$ cat src/rtl/dct_block_scheduler.sv
// Ping-pong scheduler between the pixel loader and the 8x8 DCT over two 64-byte block buffers.
// Write-side outputs are combinational; dct_start appears 2 cycles after a buffer fills; wr_ready drops while the target buffer is not EMPTY.
module dct_block_scheduler #(
    parameter int BLOCKS_PER_FRAME = 1200,
    parameter int CNT_WIDTH        = 11
) (
    input  logic                 clock,
    input  logic                 reset,
    input  logic                 frame_start,
    input  logic                 wr_valid,
    input  logic [7:0]           wr_data,
    output logic                 wr_ready,
    output logic [1:0]           buf_we,
    output logic [5:0]           buf_waddr,
    output logic [7:0]           buf_wdata,
    output logic                 dct_start,
    output logic                 dct_buf_sel,
    input  logic                 dct_done,
    output logic [CNT_WIDTH-1:0] blocks_written,
    output logic [CNT_WIDTH-1:0] blocks_done,
    output logic                 frame_done,
    output logic                 busy
);

    typedef enum logic {IDLE, RUN} state_t;
    typedef enum logic [1:0] {EMPTY, FULL, BUSY} buf_state_t;

    localparam logic [CNT_WIDTH-1:0] BLK_TOTAL = CNT_WIDTH'(BLOCKS_PER_FRAME);
    localparam logic [CNT_WIDTH-1:0] BLK_LAST  = CNT_WIDTH'(BLOCKS_PER_FRAME - 1);

    state_t     state_q, state_d;
    buf_state_t buf_st [2];
    logic       wsel, rsel, outstanding;
    logic [5:0] wr_addr;

    logic run, accept, launch, retire, last_retire, start_frame;

    assign run         = (state_q == RUN);
    assign start_frame = (state_q == IDLE) && frame_start;
    // The outstanding flag keeps a launch and a retire from ever sharing a cycle.
    assign launch      = run && !outstanding && (buf_st[rsel] == FULL);
    assign retire      = run && outstanding && dct_done;
    assign last_retire = retire && (blocks_done == BLK_LAST);

    always_ff @(posedge clock or posedge reset) begin
        if (reset) begin
            state_q <= IDLE;
        end else begin
            state_q <= state_d;
        end
    end

    always_comb begin
        state_d = state_q;
        case (state_q)
            IDLE:    if (frame_start) state_d = RUN;
            RUN:     if (last_retire) state_d = IDLE;
            default: state_d = IDLE;
        endcase
    end

    always_comb begin
        wr_ready  = run && (buf_st[wsel] == EMPTY) && (blocks_written < BLK_TOTAL);
        accept    = wr_valid && wr_ready;
        buf_we    = 2'b00;
        if (accept) buf_we = wsel ? 2'b10 : 2'b01;
        buf_waddr = wr_addr;
        buf_wdata = wr_data;
        busy      = run;
    end

    // Write, launch and retire always touch different buffers, so their updates never collide.
    always_ff @(posedge clock or posedge reset) begin
        if (reset) begin
            buf_st[0]      <= EMPTY;
            buf_st[1]      <= EMPTY;
            wsel           <= 1'b0;
            rsel           <= 1'b0;
            outstanding    <= 1'b0;
            wr_addr        <= '0;
            dct_start      <= 1'b0;
            dct_buf_sel    <= 1'b0;
            frame_done     <= 1'b0;
            blocks_written <= '0;
            blocks_done    <= '0;
        end else begin
            dct_start  <= launch;
            frame_done <= last_retire;
            if (start_frame) begin
                buf_st[0]      <= EMPTY;
                buf_st[1]      <= EMPTY;
                wsel           <= 1'b0;
                rsel           <= 1'b0;
                outstanding    <= 1'b0;
                wr_addr        <= '0;
                blocks_written <= '0;
                blocks_done    <= '0;
            end else begin
                if (accept) begin
                    wr_addr <= wr_addr + 6'd1;
                    if (wr_addr == 6'd63) begin
                        buf_st[wsel]   <= FULL;
                        wsel           <= ~wsel;
                        blocks_written <= blocks_written + 1'b1;
                    end
                end
                if (launch) begin
                    buf_st[rsel] <= BUSY;
                    dct_buf_sel  <= rsel;
                    outstanding  <= 1'b1;
                end
                if (retire) begin
                    buf_st[rsel] <= EMPTY;
                    rsel         <= ~rsel;
                    outstanding  <= 1'b0;
                    blocks_done  <= blocks_done + 1'b1;
                end
            end
        end
    end

endmodule

$ cat config.mk
export PLATFORM = ihp-sg13g2
export DESIGN_NAME = dct_block_scheduler
export DESIGN_NICKNAME = d
export VERILOG_FILES = /design/src/rtl/dct_block_scheduler.sv
export SDC_FILE = /design/constraint.sdc
export NUM_CORES = 1
export LEC_CHECK = 0
export CORE_MARGIN = 20
export CORE_UTILIZATION = 45
export CTS_BUF_LIST = sg13g2_buf_8
export CTS_CLUSTER_DIAMETER = 150
export DETAILED_ROUTE_END_ITERATION = 16
export DONT_BUFFER_PORTS = 1
export PLACE_DENSITY = 0.69
export SLEW_MARGIN = 20
export SYNTH_ARGS = -nofsm -noshare
export SYNTH_HDL_FRONTEND = slang
export SYNTH_SLANG_ARGS = --single-unit
$ cat constraint.sdc
create_clock -name clock -period 1.66 [get_ports clock]
set_input_delay 0.249 -clock clock [delete_from_list [all_inputs] [get_ports clock]]
set_output_delay 0.249 -clock clock [all_outputs]
set_load 0.1 [all_outputs]
==> results of run 1 <==
## synthesized netlist by cell type
master	count	area (um^2)
a21o_1	3	38.1
a21oi_1	10	90.7
a21oi_2	1	14.5
a221oi_1	2	29.0
and2_1	4	36.3
and3_1	2	25.4
and3_2	1	12.7
and4_1	2	29.0
buf_1	15	109
buf_2	1	9.07
buf_4	1	14.5
dfrbpq_1	39	1910
inv_1	13	70.8
mux2_1	2	36.3
nand2_1	19	138
nand2b_1	3	27.2
nand3_1	11	99.8
nand3b_1	2	25.4
nand4_1	7	76.2
nor2_1	24	174
nor2b_1	7	63.5
nor3_1	8	72.6
nor3_2	1	16.3
nor4_1	4	43.5
nor4_2	1	21.8
o21ai_1	16	145
or3_1	3	38.1
or4_2	1	16.3
xnor2_1	9	131
xor2_1	7	102
## cell usage in the layout (no fill, tap or decap), drive strengths merged
cell / n
a21o: 3
a21oi: 11
a221oi: 2
and2: 4
and3: 3
and4: 2
buf: 56
dfrbpq: 39
inv: 20
mux2: 2
nand2: 19
nand2b: 3
nand3: 11
nand3b: 2
nand4: 7
nor2: 24
nor2b: 7
nor3: 9
nor4: 5
o21ai: 16
or3: 3
or4: 1
xnor2: 9
xor2: 7
## final cells by class
type                       instances  area, um^2
clock buffer                       9         212
clock inverter                     7        38.1
fill                             457        3610
inverter                          13        70.8
multi-input combinational        150        1530
sequential                        39        1930
timing repair buffer              47         381
## cell families after synthesis
family,count (synthesis),share of synthesized area
multiplexers,2,0.0100
buffers and inverters,30,0.0562
XOR/XNOR,16,0.0642
flip-flops,39,0.528
AO/OA/AOI/OAI,32,0.0878
AND/OR/NAND/NOR,100,0.253
## state kept, by name, summed over array words and instances (netlist names)
| name | flops |
|---|---|
| outstanding | 1 |
| blocks_written | 11 |
| buf_st | 4 |
| blocks_done | 11 |
| buf_waddr | 6 |
| busy | 1 |
| frame_done | 1 |
| wsel | 1 |
| dct_buf_sel | 1 |
| dct_start | 1 |
| rsel | 1 |
## layer usage
| layer | vias up | track usage | wire (um) |
|---|---|---|---|
| Metal5 | - | 0 | 0 |
| Metal1 | 853 | - | - |
| Metal2 | 744 | 0.151 | 3720 |
| Metal3 | 12 | 0.0842 | 2830 |
| Metal4 | 0 | 0 | 52 |
## power groups by stage
stage | Sequential, mW | Clock, mW | Combinational (mW)
global placement | 1.63 | 0 | 0.883
CTS | 1.62 | 0.683 | 0.899
floorplan | 2.09 | 0 | 0.312
finish | 1.62 | 0.671 | 0.889
global route | 1.64 | 0.721 | 0.951
detailed placement | 1.63 | 0 | 0.895
## stage by stage
step                      hold slack, ns  instances  power [mW]  utilization  setup WS, ns
after detailed placement           0.308        249        2.52        0.503         0.333
after floorplan                    0.278        219        2.40            -        -0.269
after global routing               0.318        265        3.31        0.535         0.102
after global placement             0.295        249        2.51        0.503         0.326
final                              0.301        265        3.18        0.535         0.154
after CTS                          0.299        265        3.20        0.535         0.152
## worst min path at each step
| stage | start | endpoint | slack (ns) |
|---|---|---|---|
| global placement | buf_st[0]$_DFF_PP0_ | buf_st[0]$_DFF_PP0_ | 0.29 |
| finish | wr_valid | buf_waddr[2]$_DFFE_PP0P_ | 0.30 |
| detailed placement | buf_st[0]$_DFF_PP0_ | buf_st[0]$_DFF_PP0_ | 0.31 |
| CTS | wr_valid | buf_waddr[2]$_DFFE_PP0P_ | 0.30 |
| floorplan | buf_st[3]$_DFF_PP0_ | buf_st[3]$_DFF_PP0_ | 0.28 |
| global route | wr_valid | buf_waddr[2]$_DFFE_PP0P_ | 0.32 |
## critical path, cell delays in order (launching register included)
cell      delay [ns]
dfrbpq_2        0.21
nor3_2          0.10
a221oi_1        0.15
buf_1           0.16
nor3_2          0.16
nand2_2         0.10
nor2_2          0.08
buf_8           0.12
==> impl_metrics.toml, run 1 <==
[final_layout]
finalNetCount = 273
antenna_cells = 0
area.growth.synth_to_final_pct = 14.9
fin_area_mm2 = 0.00415
post_route_cells_drive_above_1_share = 0.125

[global_routing]
grt_pass1_vias = 1676
globalRoute.totalOverflow = 0
grt_max_degree = 9
grtUsageTotal = 0.0566
grt_pass1_wl_um = 10700
grt_antenna_before_repair = 0

[timing]
maxSlewHeadroom = 0.802
finalClockSkew_ns = 0.00241
rsz0062_at_grt = "no"
min_period_ns = 1.51
worstMarginPinSlew_ns = 0.496
drv_slew = 0
fin_tns_setup_ns = 0
drv_fanout = 0
finalSetupViolCount = 0
fin_crit_sh = 0.907
max_freq_mhz = 664
hold_viol = 0

[synth]
syn_area_mm2 = 0.00362
yosysWarningCount = 1
synth_cell_types = 30
ys_seq_elements = 39
syn_area_per_cell_um2 = 16.5
yosysSeqAreaShare = 0.528
synth_fp_nets = 232
synthCells = 219

[die]
rows = 23
initial_utilization = 0.466
ios = 56
die_y_um = 130
core_area_mm2 = 0.00776
tapCellCount = 0
fp.dieW_um = 130
die-area_mm2 = 0.0168

[critical_path]
timing.rr.end = "blocks_written[3]$_DFFE_PP0P_"
worstRegToRegCells = 6
cp.arrival_ns = 1.26
path_class = "reg -> out"
reg2reg_slack_ns = 0.33
crit_fanout = 6
crit_path_end = "buf_we[0]"
required_ns = 1.41
end_kind = "primary output"
start_kind = "flop"
worstSetupStartpoint = "blocks_written[9]$_DFFE_PP0P_"
rr_startpoint = "buf_waddr[1]$_DFFE_PP0P_"

[clock_network]
ctsRootBufferMaster = "buf_8"
cts_buffer_depth = 2
htree_num_levels = 3
cts_buffers = 9
cts_setup_buffers = 0
cts.clk_slew.worst_paths_ns = 0.03
cts_hold_buf = 0
cts_sinks = 39
cts.repair.resized = 0
cts_tree = "built"
clk_latency_ns = 0.17

[route]
drt_iter0_drc = 61
ant_nets = 0
wirelength_um = 6600
vias = 1609
drc = 0
avgViaCountPerCell = 6.07
drt-pass1-iter-count = 4
avgRoutedWirePerCell_um = 24.9

[power_and_ir_drop]
leakagePower_nw = 243
p_int_mw = 2.11
clkPwrFrac = 0.211
netSwitchingPower_mw = 1.06
swShare = 0.335
seqPwrFrac = 0.509
ir_worst_vdd_uv = 7810
comb_power_share = 0.280
powerDensity_mw_per_mm2 = 765

[run_status]
status = "completed"

[place]
port_buffers = 0
dpl_cell_area_mm2 = 0.00390
place.gp.congestion = 0.493
place_hpwl_um = 5070

[min_path]
hold_path_class = "in -> reg"
hold_depth = 4

[job]
maxCapViolations = 0
No activity file was read; power rests on OpenSTA's default activity.
==> run 2, diff against run 1 <==
- MAX_ROUTING_LAYER: default -> Metal4
==> run 2 against run 1 <==
Effect of this change:
- sequential cell count unchanged
- die area unchanged
- critical endpoint unchanged
- final area unchanged
- wire length down 0.39%
- worst hold slack about the same
- first-iteration DRC count up 18%
- sequential power about the same
- highest routed layer unchanged
==> impl_metrics.toml, run 2 (synthesized netlist as in run 1, its figures left out) <==
[die]
die-area_mm2 = 0.0168
rows = 23
initial_utilization = 0.466
ios = 56
die_y_um = 130
tapCellCount = 0
core_area_mm2 = 0.00776
fp.dieW_um = 130

[critical_path]
reg2reg_slack_ns = 0.33
crit_top_cell = "nor3_2"
worstRegToRegCells = 6
timing.rr.end = "blocks_written[3]$_DFFE_PP0P_"
path_cells = "nor3_2 -> a221oi_1 -> buf_1 -> nor3_2 -> nand2_2 -> nor2_2 -> buf_8"
crit_path_end = "buf_we[0]"
path_class = "reg -> out"
required_ns = 1.41
cpPeakStageDelay_ns = 0.21
slowest_stage = "dfrbpq_2"
worstSetupStartpoint = "blocks_written[9]$_DFFE_PP0P_"
rr_startpoint = "buf_waddr[1]$_DFFE_PP0P_"
cp.arrival_ns = 1.25
start_kind = "flop"
crit_fanout = 6
end_kind = "primary output"

[global_routing]
grtUsagemetal2 = 0.149
grt_busiest_layer = "Metal2"
grt_pass1_wl_um = 10700
grt_pass1_vias = 1694
grt_max_degree = 9
use_metal4 = 0
grt_antenna_before_repair = 0
grtUsageTotal = 0.0789
grtUsagemetal3 = 0.0852
globalRoute.totalOverflow = 0

[final_layout]
final_cell_mix = "41 x buf_1, 31 x dfrbpq_1, 22 x nor2_1"
multi_input_area_mm2 = 0.00153
layout_commonest_cell = "buf_1"
post-route-util = 0.535
fin_area_mm2 = 0.00415
area.growth.synth_to_final_pct = 14.9
fill_cells = 457
regArea_mm2 = 0.00193
finalNetCount = 273
antenna_cells = 0
post_route_cells_drive_above_1_share = 0.125
final_cells = 265

[clock_network]
cts_buffer_depth = 2
ctsRootBufferMaster = "buf_8"
cts.clk_slew.worst_paths_ns = 0.03
cts_hold_buf = 0
cts_sinks = 39
cts_buffers = 9
htree_num_levels = 3
cts.repair.resized = 0
clk_latency_ns = 0.17
cts_tree = "built"
cts_setup_buffers = 0

[place]
place.gp.congestion = 0.608
port_buffers = 0
dpl_worst_slack_ns = 0.333
place_hpwl_um = 5070
dpl_cell_area_mm2 = 0.00390
dp_cells = 249

[power_and_ir_drop]
ir_worst_vdd_uv = 7850
powerDensity_mw_per_mm2 = 764
leakagePower_nw = 243

[route]
avgRoutedWirePerCell_um = 24.8
drt_iter0_drc = 72
vias = 1610
drt-pass1-iter-count = 4
avgViaCountPerCell = 6.08
wirelength_um = 6580
ant_nets = 0
drc = 0

[timing]
drv_fanout = 0
worstMarginPinSlew_ns = 0.496
maxSlewHeadroom = 0.802
min_period_ns = 1.50
fin_crit_sh = 0.904
hold_viol = 0
max_freq_mhz = 666
setup_slack_ns = 0.159
holdWs_ns = 0.301
rsz0062_at_grt = "no"
finalClockSkew_ns = 0.00238
finalSetupViolCount = 0
drv_slew = 0

[run_status]
status = "completed"

[min_path]
hold_path_class = "in -> reg"

[job]
maxCapViolations = 0
run 2: cell counts in the layout (fill, tap and decap cells not counted):
Identical to the previous run, type by type.
run 2: through the flow:
step	power [mW]	setup TNS [ns]
floorplan	2.40	-0.538
global placement	2.51	0
detailed placement	2.52	0
CTS	3.20	0
global route	3.31	0
finish	3.18	0
run 2: cell type report:
class	count	share of cell area
multi-input cells	150	0.368
repair buffers	47	0.0917
clock inverters	7	0.00917
flip-flops and latches	39	0.463
clock buffers	9	0.0511
inverters	13	0.0170
run 2: metal layers:
metal | share of wire | wire (um)
Metal4 | 0.013 | 83
Metal5 | 0 | 0
Metal3 | 0.43 | 2830
Metal2 | 0.56 | 3660
run 2: how the worst min path moves through the flow:
stage,from,cells past startpoint,to
4_1_cts,wr_valid,4,buf_waddr[2]$_DFFE_PP0P_
2_1_floorplan,buf_st[3]$_DFF_PP0_,2,buf_st[3]$_DFF_PP0_
3_5_place_dp,buf_st[0]$_DFF_PP0_,2,buf_st[0]$_DFF_PP0_
5_1_grt,wr_valid,4,buf_waddr[2]$_DFFE_PP0P_
3_3_place_gp,buf_st[0]$_DFF_PP0_,2,buf_st[0]$_DFF_PP0_
6_report,wr_valid,4,buf_waddr[2]$_DFFE_PP0P_
run 2: where the power goes:
group,total (mW),internal (mW),switching [mW]
Sequential,1.62,1.52,0.101
Combinational,0.887,0.185,0.703
Clock,0.671,0.410,0.260
run 2: worst max-delay path, delay by kind of cell (launching register included):
kind / cells / cell delay [ns]
buffers and inverters: 2 / 0.28
AND/OR/NAND/NOR: 4 / 0.45
AO/OA/AOI/OAI: 1 / 0.14
flip-flops: 1 / 0.21
==> run 3, diff against run 2 <==
- CORE_UTILIZATION: 45 -> 40
- PLACE_DENSITY: 0.69 -> 0.63
- TNS_END_PERCENT: default -> 10
==> run 3 against run 2 <==
Effect of this change:
- global-route usage down 0.071 points
- sequential cell count unchanged
- clock power up 0.9%
- core utilization down 4.8 points
- critical path type unchanged
- largest power group unchanged
==> impl_metrics.toml, run 3 (synthesized netlist as in run 1, its figures left out) <==
[timing]
worstMarginPinSlew_ns = 0.514
hold_viol = 0
min_period_ns = 1.36
maxSlewHeadroom = 0.795
drv_fanout = 0
setup_slack_ns = 0.300
fin_tns_setup_ns = 0
drv_slew = 0
max_freq_mhz = 735
finalClockSkew_ns = 0.00292
rsz0062_at_grt = "no"
finalSetupViolCount = 0
fin_crit_sh = 0.819

[final_layout]
area.growth.synth_to_final_pct = 15.6
multi_input_area_mm2 = 0.00153
final_cell_mix = "48 x buf_1, 31 x dfrbpq_1, 22 x nor2_1"
regArea_mm2 = 0.00193
layout_commonest_cell = "buf_1"
finalNetCount = 277
antenna_cells = 0
fill_cells = 516
final_cells = 269
post_route_cells_drive_above_1_share = 0.112

[route]
wirelength_um = 6850
drt_iter0_drc = 81
drc = 0
top_layer = "Metal4"
drt-metal2-wl_um = 3730
avgViaCountPerCell = 6.10
wl_metal3_um = 3030
ant_nets = 0
avgRoutedWirePerCell_um = 25.5
vias = 1641
wl_metal4_um = 91
drt-pass1-iter-count = 4

[power_and_ir_drop]
leakagePower_nw = 293
powerDensity_mw_per_mm2 = 763
ir_worst_vdd_uv = 5680
comb_power_share = 0.280
swShare = 0.337
seqPwrFrac = 0.508
p_int_mw = 2.11
finalPower_mw = 3.19
netSwitchingPower_mw = 1.08
clkPwrFrac = 0.212

[clock_network]
htree_num_levels = 3
cts.clk_slew.worst_paths_ns = 0.03
clk_latency_ns = 0.17
cts_hold_buf = 0
cts_buffer_depth = 2
ctsRootBufferMaster = "buf_8"
cts_sinks = 39
cts_setup_buffers = 0
cts_tree = "built"
cts_buffers = 9
cts.repair.resized = 0

[global_routing]
grt_max_degree = 9
globalRoute.totalOverflow = 0
grt_pass1_vias = 1735
grt_pass1_wl_um = 11000
grtUsageTotal = 0.0782
grt_antenna_before_repair = 0

[place]
dp_cells = 253
dpl_worst_slack_ns = 0.324
place_hpwl_um = 5200
port_buffers = 0
place.gp.congestion = 0.587

[critical_path]
end_kind = "primary output"
path_class = "reg -> out"
reg2reg_slack_ns = 0.31
required_ns = 1.41
cp.arrival_ns = 1.11
crit_fanout = 7
start_kind = "flop"

[die]
die_y_um = 135
tapCellCount = 0
initial_utilization = 0.422
ios = 56
fp.dieW_um = 135
rows = 24
core_area_mm2 = 0.00858
die-area_mm2 = 0.0182

[job]
maxCapViolations = 0

[run_status]
status = "completed"

[min_path]
hold_path_class = "in -> reg"
run 3: changes by cell type in the layout (fill, tap and decap cells not counted):
cell,delta
buf_2,-3
buf_1,+7
run 3: worst max-delay path: stages (launching register included):
cell      delay (ns)
dfrbpq_1        0.24
nor3_1          0.15
a21oi_2         0.12
nor3_2          0.14
nand2_2         0.09
nor2_2          0.09
buf_8           0.12
run 3: layer usage:
metal / vias up / GRT usage
Metal1: 865 / -
Metal4: 0 / 0.00105
Metal3: 32 / 0.0856
Metal5: - / -
Metal2: 744 / 0.146
run 3: per-stage QoR:
step,cell area (um^2),hold WS [ns],utilization
4_1_cts,4180,0.265,0.487
3_5_place_dp,3930,0.302,0.458
3_3_place_gp,3930,0.301,0.458
6_report,4180,0.266,0.487
5_1_grt,4180,0.274,0.487
2_1_floorplan,3660,0.278,-
run 3: cell type report:
type / count / area share
Multi-Input combinational cell: 150 / 0.366
Clock buffer: 9 / 0.0508
Inverter: 13 / 0.0169
Sequential cell: 39 / 0.461
Timing Repair Buffer: 51 / 0.0968
Clock inverter: 7 / 0.00912
run 3: power by group through the flow:
stage | logic [mW] | clock network, mW | registers, mW
2_1_floorplan | 0.312 | 0 | 2.09
3_3_place_gp | 0.890 | 0 | 1.63
3_5_place_dp | 0.897 | 0 | 1.63
4_1_cts | 0.901 | 0.685 | 1.62
5_1_grt | 0.960 | 0.726 | 1.64
6_report | 0.891 | 0.677 | 1.62
run 3: worst paths after layout:
path	start	end	cells past startpoint
max in group asynchronous	reset	blocks_done[5]$_DFFE_PP0P_	3
worst min-delay path	frame_start	busy$_DFF_PP0_	2
worst max register to register	blocks_written[9]$_DFFE_PP0P_	blocks_written[7]$_DFFE_PP0P_	7
worst min register to register	buf_st[3]$_DFF_PP0_	buf_st[3]$_DFF_PP0_	2
min in group asynchronous	reset	blocks_written[2]$_DFFE_PP0P_	1
worst max-delay path	wsel$_DFFE_PP0P_	buf_we[0]	6
